--- config.mk ---
export PLATFORM = ihp-sg13g2
export DESIGN_NAME = uart_cal_ctrl
export DESIGN_NICKNAME = d
export VERILOG_FILES = /design/src/rtl/uart_cal_ctrl.sv
export SDC_FILE = /design/constraint.sdc
export NUM_CORES = 1
export LEC_CHECK = 0
export BUFFER_PORTS_ARGS = -buffer_cell sg13g2_buf_2
export CAP_MARGIN = 20
export CORE_AREA = 17 17 80 83
export DETAILED_ROUTE_END_ITERATION = 16
export DIE_AREA = 0 0 97 100
export PLACE_DENSITY = 0.77
export SYNTH_ARGS = -nofsm -noshare
export SYNTH_HDL_FRONTEND = slang
export SYNTH_SLANG_ARGS = --single-unit
--- constraint.sdc ---
create_clock -name clk -period 1.95 [get_ports clk]
set_input_delay 0.2925 -clock clk [delete_from_list [all_inputs] [get_ports clk]]
set_output_delay 0.2925 -clock clk [all_outputs]
set_load 0.05 [all_outputs]
--- src/rtl/uart_cal_ctrl.sv ---
// =====================================================================
// Module   : uart_cal_ctrl
// Brief    : Parses 4-byte UART frames (HDR, A, OP, B) into calculator
//            commands; optional inter-byte timeout via UART_CAL_CTRL_TIMEOUT_EN.
// Revision : 1.0
// =====================================================================
`default_nettype none

module uart_cal_ctrl #(
    parameter logic [15:0] TIMEOUT = 16'h0FFF,
    parameter logic [7:0]  HDR     = 8'hA5
) (
    input  logic       clk,
    input  logic       n_rst,
    input  logic       rx_valid,
    input  logic [7:0] rx_data,
    output logic       rx_start,
    output logic       cmd_valid,
    input  logic       cmd_ready,
    output logic [7:0] op_a,
    output logic [7:0] op_b,
    output logic [1:0] opcode,
    output logic       err,
    output logic [1:0] err_code
);

    typedef enum logic [2:0] {
        S_HUNT   = 3'd0,
        S_GET_A  = 3'd1,
        S_GET_OP = 3'd2,
        S_GET_B  = 3'd3,
        S_ISSUE  = 3'd4
    } state_t;

    localparam logic [1:0] c_ERR_OPCODE  = 2'd1;
    localparam logic [1:0] c_ERR_TIMEOUT = 2'd2;
    localparam logic [7:0] c_CH_ADD      = 8'h2B;
    localparam logic [7:0] c_CH_SUB      = 8'h2D;
    localparam logic [7:0] c_CH_MUL      = 8'h2A;
    localparam logic [7:0] c_CH_DIV      = 8'h2F;

    state_t     r_state;
    state_t     w_state_nxt;
    logic [7:0] r_op_a;
    logic [7:0] r_op_b;
    logic [1:0] r_opcode;
    logic       r_err;
    logic [1:0] r_err_code;

    logic       w_lat_a;
    logic       w_lat_op;
    logic       w_lat_b;
    logic       w_bad_op;
    logic       w_op_ok;
    logic [1:0] w_op_dec;
    logic       w_timeout;
    logic       w_issue;

`ifdef UART_CAL_CTRL_TIMEOUT_EN
    logic [15:0] r_to_cnt;
    logic        w_in_get;

    assign w_in_get  = (r_state == S_GET_A) || (r_state == S_GET_OP) || (r_state == S_GET_B);
    // A byte landing on the limit cycle wins over the timeout.
    assign w_timeout = w_in_get && !rx_valid && (r_to_cnt == TIMEOUT);

    always_ff @(posedge clk or negedge n_rst) begin
        if (!n_rst) begin
            r_to_cnt <= 16'd0;
        end else if (!w_in_get || rx_valid || w_timeout) begin
            r_to_cnt <= 16'd0;
        end else begin
            r_to_cnt <= r_to_cnt + 16'd1;
        end
    end
`else
    logic w_unused_timeout;
    assign w_unused_timeout = ^TIMEOUT;
    assign w_timeout        = 1'b0;
`endif

    always_comb begin
        w_op_ok  = 1'b1;
        w_op_dec = 2'd0;
        case (rx_data)
            c_CH_ADD: w_op_dec = 2'd0;
            c_CH_SUB: w_op_dec = 2'd1;
            c_CH_MUL: w_op_dec = 2'd2;
            c_CH_DIV: w_op_dec = 2'd3;
            default:  w_op_ok  = 1'b0;
        endcase
    end

    always_ff @(posedge clk or negedge n_rst) begin
        if (!n_rst) begin
            r_state <= S_HUNT;
        end else begin
            r_state <= w_state_nxt;
        end
    end

    always_comb begin
        w_state_nxt = r_state;
        w_lat_a     = 1'b0;
        w_lat_op    = 1'b0;
        w_lat_b     = 1'b0;
        w_bad_op    = 1'b0;
        case (r_state)
            S_HUNT: begin
                if (rx_valid && (rx_data == HDR)) begin
                    w_state_nxt = S_GET_A;
                end
            end
            S_GET_A: begin
                if (rx_valid) begin
                    w_lat_a     = 1'b1;
                    w_state_nxt = S_GET_OP;
                end else if (w_timeout) begin
                    w_state_nxt = S_HUNT;
                end
            end
            S_GET_OP: begin
                if (rx_valid) begin
                    if (w_op_ok) begin
                        w_lat_op    = 1'b1;
                        w_state_nxt = S_GET_B;
                    end else begin
                        w_bad_op    = 1'b1;
                        w_state_nxt = S_HUNT;
                    end
                end else if (w_timeout) begin
                    w_state_nxt = S_HUNT;
                end
            end
            S_GET_B: begin
                if (rx_valid) begin
                    w_lat_b     = 1'b1;
                    w_state_nxt = S_ISSUE;
                end else if (w_timeout) begin
                    w_state_nxt = S_HUNT;
                end
            end
            S_ISSUE: begin
                if (cmd_ready) begin
                    w_state_nxt = S_HUNT;
                end
            end
            default: w_state_nxt = S_HUNT;
        endcase
    end

    always_ff @(posedge clk or negedge n_rst) begin
        if (!n_rst) begin
            r_op_a     <= 8'd0;
            r_op_b     <= 8'd0;
            r_opcode   <= 2'd0;
            r_err      <= 1'b0;
            r_err_code <= 2'd0;
        end else begin
            if (w_lat_a) begin
                r_op_a <= rx_data;
            end
            if (w_lat_op) begin
                r_opcode <= w_op_dec;
            end
            if (w_lat_b) begin
                r_op_b <= rx_data;
            end
            r_err <= w_bad_op | w_timeout;
            if (w_bad_op) begin
                r_err_code <= c_ERR_OPCODE;
            end else if (w_timeout) begin
                r_err_code <= c_ERR_TIMEOUT;
            end
        end
    end

    assign w_issue   = (r_state == S_ISSUE);
    assign cmd_valid = w_issue;
    assign rx_start  = !w_issue;
    assign op_a      = r_op_a;
    assign op_b      = r_op_b;
    assign opcode    = r_opcode;
    assign err       = r_err;
    assign err_code  = r_err_code;

endmodule

`default_nettype wire

==> results of run 1 <==
==> power by group through the flow <==
stage                     sequential [W]  combinational, W  clock [W]
final                           0.000669         0.0000983   0.000146
after global routing            0.000669          0.000105   0.000165
after CTS                       0.000669         0.0000998   0.000150
after detailed placement        0.000681         0.0000993          0
after global placement          0.000680         0.0000980          0
after floorplan                 0.000714         0.0000247          0
==> registers in the layout, summed over array words and instances (netlist names) <==
| name | count |
|---|---|
| op_b | 8 |
| opcode | 2 |
| err | 1 |
| err_code | 1 |
| r_state | 3 |
| op_a | 8 |
==> worst reg2reg max path, delay by kind of cell, from the launching register on <==
family	cells	stage delay (ns)
mux	1	0.19
simple gates	2	0.36
flops	1	0.21
buf+inv	1	0.18
==> how the worst max path moves through the flow <==
stage                          start   endpoint  cells after the start  slack (ns)
final                     r_state[0]  cmd_valid                      4        0.82
after global placement      rx_valid    op_b[3]                      5        0.74
after floorplan           r_state[0]  cmd_valid                      3        0.78
after CTS                 r_state[0]  cmd_valid                      4        0.81
after detailed placement    rx_valid    op_b[4]                      5        0.70
after global routing      r_state[0]  cmd_valid                      4        0.73
==> area by class of cell <==
class                           instances  area [um^2]  area share
Timing Repair Buffer                   37          328       0.148
Multi-Input combinational cell         56          689       0.310
Inverter                                4         21.8     0.00979
Clock buffer                            5         45.4      0.0204
Clock inverter                          1         5.44     0.00245
Sequential cell                        23         1130       0.507
Tie cell                                1         7.26     0.00326
==> layer usage <==
| layer | GRT usage | routed length, um | share of wire |
|---|---|---|---|
| Metal2 | 0.118 | 1560 | 0.48 |
| Metal3 | 0.0900 | 1660 | 0.51 |
| Metal4 | 0 | 52 | 0.016 |
| Metal5 | 0 | 0 | 0 |
==> stage by stage <==
step	hold slack (ns)	instances	utilization	power [W]	setup WS [ns]
finish	0.236	127	0.589	0.000913	0.820
CTS	0.225	127	0.589	0.000919	0.805
global placement	0.296	121	0.576	0.000778	0.736
detailed placement	0.304	121	0.576	0.000781	0.696
floorplan	0.335	86	-	0.000739	0.780
global route	0.208	127	0.589	0.000940	0.730
==> cells by family after synthesis <==
logic type             after synthesis  synth area share
other                                1           0.00387
buffers and inverters                6            0.0280
and+or+nand+nor                     28             0.148
AOI/OAI and AO/OA                   11            0.0551
muxes                               17             0.164
DFF                                 23             0.601
==> placed cells by master (no fill, tap or decap), drive strengths merged <==
master / count
or2: 2
mux2: 17
buf: 42
or3: 1
nand4: 2
nand3: 2
and4: 2
and3: 3
a22oi: 2
nor2b: 5
dfrbpq: 23
inv: 5
and2: 2
o21ai: 7
nor2: 6
nand2: 3
tielo: 1
a21oi: 2
==> flow_summary.ini, run 1 <==
[run_status]
status = complete, no violations

[finish]
finalInstanceArea_um2 = 2220
layout-drive-gt1-share = 0.323
final_nets = 140
area_delta_synth_final_pct = 18.6
antennaDiodeCount = 0
fillers = 204

[place]
post-dp-hpwl_um = 2580
globalplace.congestion = 0.478
dpl-instance-area_um2 = 2170
io_buffers = 33

[route]
drc_errors = 0
routed_wl_um = 3270
viasPerCell = 5.84
drt-initial-drc-count = 40
wire_per_inst_um = 25.8
ant_nets = 0
vias = 742
dr.pass1.iters = 4

[logic_synthesis]
ys.warnings.count = 1
synth_cells = 86
yosysUniqueCellTypes = 22
synth_top_cells_by_count = dfrbpq_1 (23), mux2_1 (17), o21ai_1 (7)
synth.area.top_cells = dfrbpq_1 (60%), mux2_1 (16%), o21ai_1 (3.4%)
seq_area_frac_synth = 0.601
synth_fp_nets = 98
synth_area_leader_cell = dfrbpq_1
ys_ff_latch = 23
yosysMostFrequentCell = dfrbpq_1
ys.flop_type = dfrbpq_1
avgSynthCellArea_um2 = 21.8
synth_area_um2 = 1880
synth_top_area_frac = 0.601

[pwr]
p_comb_frac = 0.108
p_sw_frac = 0.182
p_per_area_nw_per_um2 = 410
power.share.clock = 0.160
p_leak_nw = 107
p_switching_w = 0.000166
p_int_w = 0.000747
ir_worst_vdd_mv = 1.79
sequentialPowerShare = 0.733

[sta]
fin_skew_ns = 0.00416
worst_pin_slew_ns = 0.257
slew_viol_final = 0
drv_fanout = 0
finalSetupViolCount = 0
rsz0062_at_grt = false
fin_tns_setup_ns = 0
fin_crit_sh = 0.579
max_freq_ghz = 0.885
fin_crit_ns = 1.13
slew_headroom = 0.897
hold_viol = 0

[hold_path]
hold_depth = 2
hold-path-endpoint = r_state[2]
min_from = cmd_ready
hold_class = in -> reg

[worst_setup_path]
reg2reg_setup_slack_ns = 0.89
critical_path.top_delay_family = flip-flops
cp-end-kind = output pin
crit_type = reg -> out
start_kind = flip-flop
cp_cell_sequence = nor2_1 -> nand2_1 -> inv_1 -> buf_2
rr_startpoint = r_state[2]
critPathBufInv = 2
worstPathRequired_ns = 1.66
reg2reg_to = op_b[4]
crit_arrival_ns = 0.84
cp_slowest_stage_delay_ns = 0.25
critPathMaxFanout = 7
cp_slowest_cell = dfrbpq_1
ff2ff_path_depth = 4

[clocking]
clkTransAtPathRegs_ns = 0.07
cts_max_level = 2
clk_path_buf_depth = 2
cts-root-buf = buf_2
cts_tree = built
cts_sinks = 23
cts_setup_buffers = 0
insertion_delay_ns = 0.19
cts_resized = 0
numCtsBuffers = 5
hold_buffers = 0

[grt]
grt_pass1_vias = 810
grt_max_degree = 9
grt_usage = 0.0511
antenna_found_initial = 0
grt_pass1_wl_um = 5160
overflow = 0

[floorplan]
dieArea_um2 = 9700
coreArea_um2 = 3770
die_w_um = 97
start_util = 0.497
nWellTaps = 0
num_io_pins = 35
rows = 16
die_h_um = 100

[job]
maxCapViolations = 0
No activity file was read; power rests on OpenSTA's default activity.
==> run 2: changes to the inputs <==
- CORE_AREA: 17 17 80 83 -> unset
- CORE_MARGIN: unset -> 17
- CORE_UTILIZATION: unset -> 46
- DIE_AREA: 0 0 97 100 -> unset
- clock period: 1.95 -> 0.96 ns (I/O delays scaled with it)
==> run 2 against run 1 <==
Net effect:
- die area decreased by 1.3%
- total power up 110%
- cell count grew 10%
- clock-buffer cell count stayed put
- design area increased by 7.0%
- critical endpoint is now op_a[4]
- largest power group unchanged
- global-route usage increased by 0.58 points
- sequential power is 100% higher
- core utilization up 3.2 points
- non-clock buffer count up 13
- setup slack worse by 0.76 ns
- critical path type is now reg -> reg
- clock skew decreased by 0.00098 ns
- first-iteration DRC count grew 55%
==> flow_summary.ini, run 2 (synthesis gave the netlist of run 1 again) <==
[clocking]
insertion_delay_ns = 0.20
cts_sinks = 23
cts-root-buf = buf_2
clk_path_buf_depth = 2
clkTransAtPathRegs_ns = 0.07
cts_max_level = 2
cts_tree = built
hold_buffers = 0
numCtsBuffers = 5

[sta]
slew_headroom = 0.911
drv_fanout = 0
slew_viol_final = 0
fin_tns_setup_ns = 0
worst_pin_slew_ns = 0.224
hold_viol = 0
fin_crit_ns = 0.904
fin_skew_ns = 0.00318
max_freq_ghz = 1.11
hold_slack_ns = 0.0777
fin_crit_sh = 0.942
finalSetupViolCount = 0

[floorplan]
coreArea_um2 = 3830
start_util = 0.490
die_w_um = 97.9
dieArea_um2 = 9580
die_h_um = 97.9
rows = 16
num_io_pins = 35
nWellTaps = 0

[finish]
final_cells = 140
layout-drive-gt1-share = 0.364
mostFrequentLayoutCells = buf_2 (38), dfrbpq_1 (20), mux2_1 (17), buf_1 (13), o21ai_1 (7)
final_common_cell = buf_2
finalInstanceArea_um2 = 2380
final_nets = 153
area_delta_synth_final_pct = 26.9
antennaDiodeCount = 0
post-route-util = 0.621

[worst_setup_path]
cp-end-kind = flip-flop
crit_arrival_ns = 0.99
cp_slowest_cell = dfrbpq_2
cp_slowest_stage_delay_ns = 0.21
critical_path.top_delay_family = simple AND/OR/NAND/NOR gates
critPathMaxFanout = 7
crit_type = reg -> reg
cp_cell_sequence = nor2b_2 -> nand2_2 -> nor2_2 -> buf_2 -> mux2_1
worstPathRequired_ns = 1.05
critPathBufInv = 1
start_kind = flip-flop

[place]
dp.cells = 129
dpl-instance-area_um2 = 2240
post-dp-hpwl_um = 2850
globalplace.congestion = 0.474
io_buffers = 33

[grt]
grt_max_degree = 9
busiest_layer = Metal2
use_metal4 = 0
grt_usage = 0.0570
grt_pass1_vias = 870
gr-usage-metal2 = 0.141
antenna_found_initial = 0
overflow = 0
grt_pass1_wl_um = 5770
grt_use_metal3 = 0.0929

[route]
ant_nets = 0
viasPerCell = 5.72
drc_errors = 0
vias = 801
routed_wl_um = 3560
wire_per_inst_um = 25.4
dr.pass1.iters = 4
drt-initial-drc-count = 62

[run_status]
status = complete, no violations

[job]
maxCapViolations = 0

[pwr]
ir_worst_vdd_mv = 2.48
p_per_area_nw_per_um2 = 792
p_leak_nw = 104

[hold_path]
hold_class = in -> reg
-- run 2: changes by cell type in the layout (fill, tap and decap cells not counted), moves of 2 or more --
cell	delta
buf_8	+2
dfrbpq_2	+3
buf_1	+9
buf_4	+2
dfrbpq_1	-3
-- run 2: routing by layer --
layer   wire, um  share of wire
Metal5         0              0
Metal4        18         0.0051
Metal3      1710           0.48
Metal2      1830           0.51
-- run 2: what timing repair did --
| action | 4_1_cts | 5_1_grt |
|---|---|---|
| endpoints found under the hold margin | 0 | 0 |
| setup buffers | 0 | 5 |
| setup endpoints to repair | 2 | 16 |
| pin swaps | 0 | 3 |
| resized for setup | 6 | 4 |
-- run 2: per-stage QoR --
stage	power [W]	worst slack [ns]
after floorplan	0.00150	0.0159
after global placement	0.00159	0.0160
after detailed placement	0.00159	-0.00288
after CTS	0.00189	0.0130
after global routing	0.00196	-0.00560
final	0.00189	0.0555
-- run 2: power breakdown --
part | internal (W) | switching, W
Sequential | 0.00134 | 0.0000160
Combinational | 0.0000824 | 0.000142
Clock | 0.000107 | 0.000195
Total | 0.00153 | 0.000353
-- run 2: path summary, 6_finish.rpt --
kind,startpoint,endpoint,slack (ns),depth (start not counted)
worst min-delay path,cmd_ready,r_state[2],0.08,2
min in group asynchronous,n_rst,r_state[2],0.14,1
max in group asynchronous,n_rst,op_a[1],0.53,2
worst max register to register,r_state[2],op_a[4],0.06,5
worst min register to register,op_b[4],op_b[4],0.32,1
worst max-delay path,r_state[2],op_a[4],0.06,5
-- run 2: area by class of cell --
class,count,area (um^2)
Clock buffer,5,45.4
Multi-Input combinational cell,56,697
Fill cell,205,1450
Sequential cell,23,1130
Clock inverter,1,5.44
Timing Repair Buffer,50,470
Tie cell,1,7.26
Inverter,4,23.6
==> run 3: changes to the inputs <==
- PLACE_DENSITY: 0.77 -> 0.79
==> run 3 against run 2 <==
Net effect:
- the flow now finishes with violations (setup timing)
- non-clock buffer count is 3 higher
- core utilization is 1.7 points higher
- die area stayed put
- first-iteration DRC count stayed put
- largest cell class unchanged
- critical endpoint is now opcode[1]
- setup slack worse by 0.063 ns
- clock skew is 0.0061 ns higher
- flip-flop and latch count stayed put
- routed wire length is 7.1% higher
- register-to-register slack worse by 0.06 ns
- sequential power hardly changed
- sequential share of layout area is 1.3 points lower
- worst hold slack worse by 0.0022 ns
==> flow_summary.ini, run 3 (synthesis gave the netlist of run 1 again) <==
[pwr]
sequentialPowerShare = 0.715
p_per_area_nw_per_um2 = 776
power.share.clock = 0.163
p_sw_frac = 0.190
p_comb_frac = 0.122
p_switching_w = 0.000360
fin_total_pwr_w = 0.00190
ir_worst_vdd_mv = 6.10
p_leak_nw = 103
p_int_w = 0.00154

[route]
dr.pass1.iters = 4
vias = 838
routed_wl_um = 3810
drt-initial-drc-count = 62
drc_errors = 0
ant_nets = 0
viasPerCell = 5.86
wire_per_inst_um = 26.7

[worst_setup_path]
critPathMaxFanout = 4
crit_arrival_ns = 1.05
cp-end-kind = flip-flop
ff2ff_path_depth = 6
worstPathRequired_ns = 1.05
crit_type = reg -> reg
start_kind = flip-flop

[floorplan]
rows = 16
nWellTaps = 0
coreArea_um2 = 3830
dieArea_um2 = 9580
num_io_pins = 35
start_util = 0.490
die_w_um = 97.9
die_h_um = 97.9

[clocking]
insertion_delay_ns = 0.21
cts_sinks = 23
clk_path_buf_depth = 2
cts_tree = built
cts_max_level = 2
clkTransAtPathRegs_ns = 0.07
numCtsBuffers = 5
hold_buffers = 0
cts-root-buf = buf_2

[grt]
grt_max_degree = 9
overflow = 0
use_metal4 = 0
grt_usage = 0.0581
antenna_found_initial = 0
busiest_layer = Metal2
grt_pass1_wl_um = 5750
gr-usage-metal2 = 0.148
grt_pass1_vias = 867
grt_use_metal3 = 0.0917

[sta]
fin_ws_ns = -0.00751
fin_crit_ns = 0.968
drv_fanout = 0
hold_slack_ns = 0.0755
max_freq_ghz = 1.03
worst_pin_slew_ns = 0.212
fin_crit_sh = 1.01
slew_viol_final = 0
finalSetupViolCount = 1
hold_viol = 0
slew_headroom = 0.915
fin_skew_ns = 0.00931

[finish]
antennaDiodeCount = 0
finalInstanceArea_um2 = 2450
area_delta_synth_final_pct = 30.4
layout-drive-gt1-share = 0.371
final_common_cell = buf_2
mostFrequentLayoutCells = buf_2 (37), dfrbpq_1 (20), mux2_1 (17), buf_1 (15), o21ai_1 (7)
final_nets = 156

[place]
pre_cts_ws_ns = -0.0559
globalplace.congestion = 0.469
io_buffers = 33
dpl-instance-area_um2 = 2280
post-dp-hpwl_um = 2770

[hold_path]
hold_class = in -> reg
hold_depth = 2

[job]
maxCapViolations = 0

[run_status]
violations = setup timing
status = complete, but fails checks
-- run 3: power by group through the flow --
stage / Clock, W / Combinational [W] / Sequential [W]
6_report: 0.000310 / 0.000231 / 0.00136
5_1_grt: 0.000359 / 0.000248 / 0.00136
3_5_place_dp: 0 / 0.000212 / 0.00138
4_1_cts: 0.000315 / 0.000216 / 0.00135
3_3_place_gp: 0 / 0.000209 / 0.00138
2_1_floorplan: 0 / 0.0000502 / 0.00145
-- run 3: metrics by stage --
step | setup TNS (ns) | utilization | cells
after global routing | -0.0837 | 0.638 | 143
after floorplan | 0 | - | 86
after detailed placement | -0.0559 | 0.594 | 130
after global placement | 0 | 0.594 | 130
final | -0.00751 | 0.638 | 143
after CTS | 0 | 0.613 | 137
-- run 3: worst paths after layout --
check / slack [ns] / startpoint / to
worst min-delay path: 0.08 / cmd_ready / r_state[2]
min in group asynchronous: 0.16 / n_rst / op_b[2]
max in group asynchronous: 0.52 / n_rst / op_a[5]
worst min register to register: 0.32 / err_code[0] / err_code[0]
worst max register to register: -0.008 / r_state[2] / opcode[1]
worst max-delay path: -0.008 / r_state[2] / opcode[1]
-- run 3: layout make-up --
cell class              instances  area, um^2
clock buffers                   5        45.4
clock inverters                 1        5.44
repair buffers                 53         532
multi-input cells              56         700
tie cells                       1        7.26
fillers                       197        1390
flip-flops and latches         23        1130
inverters                       4        23.6
-- run 3: layer usage --
metal / wire length, um / vias to the layer above
Metal1: - / 431
Metal2: 1990 / 377
Metal3: 1640 / 30
Metal4: 177 / 0
Metal5: 0 / -
-- run 3: critical path, cell delays in order, from the launching register on --
cell and delay [ns]:
dfrbpq_2 0.21, nor2b_2 0.09, buf_8 0.10, buf_1 0.08, nand4_1 0.15, o21ai_1 0.14
a22oi_1 0.08
-- run 3: what timing repair did --
action	4_1_cts	5_1_grt
pin swaps	1	6
setup buffers	1	6
endpoints found under the hold margin	0	0
endpoints found under the setup margin	3	5
cloned	0	0
resized for setup	4	9
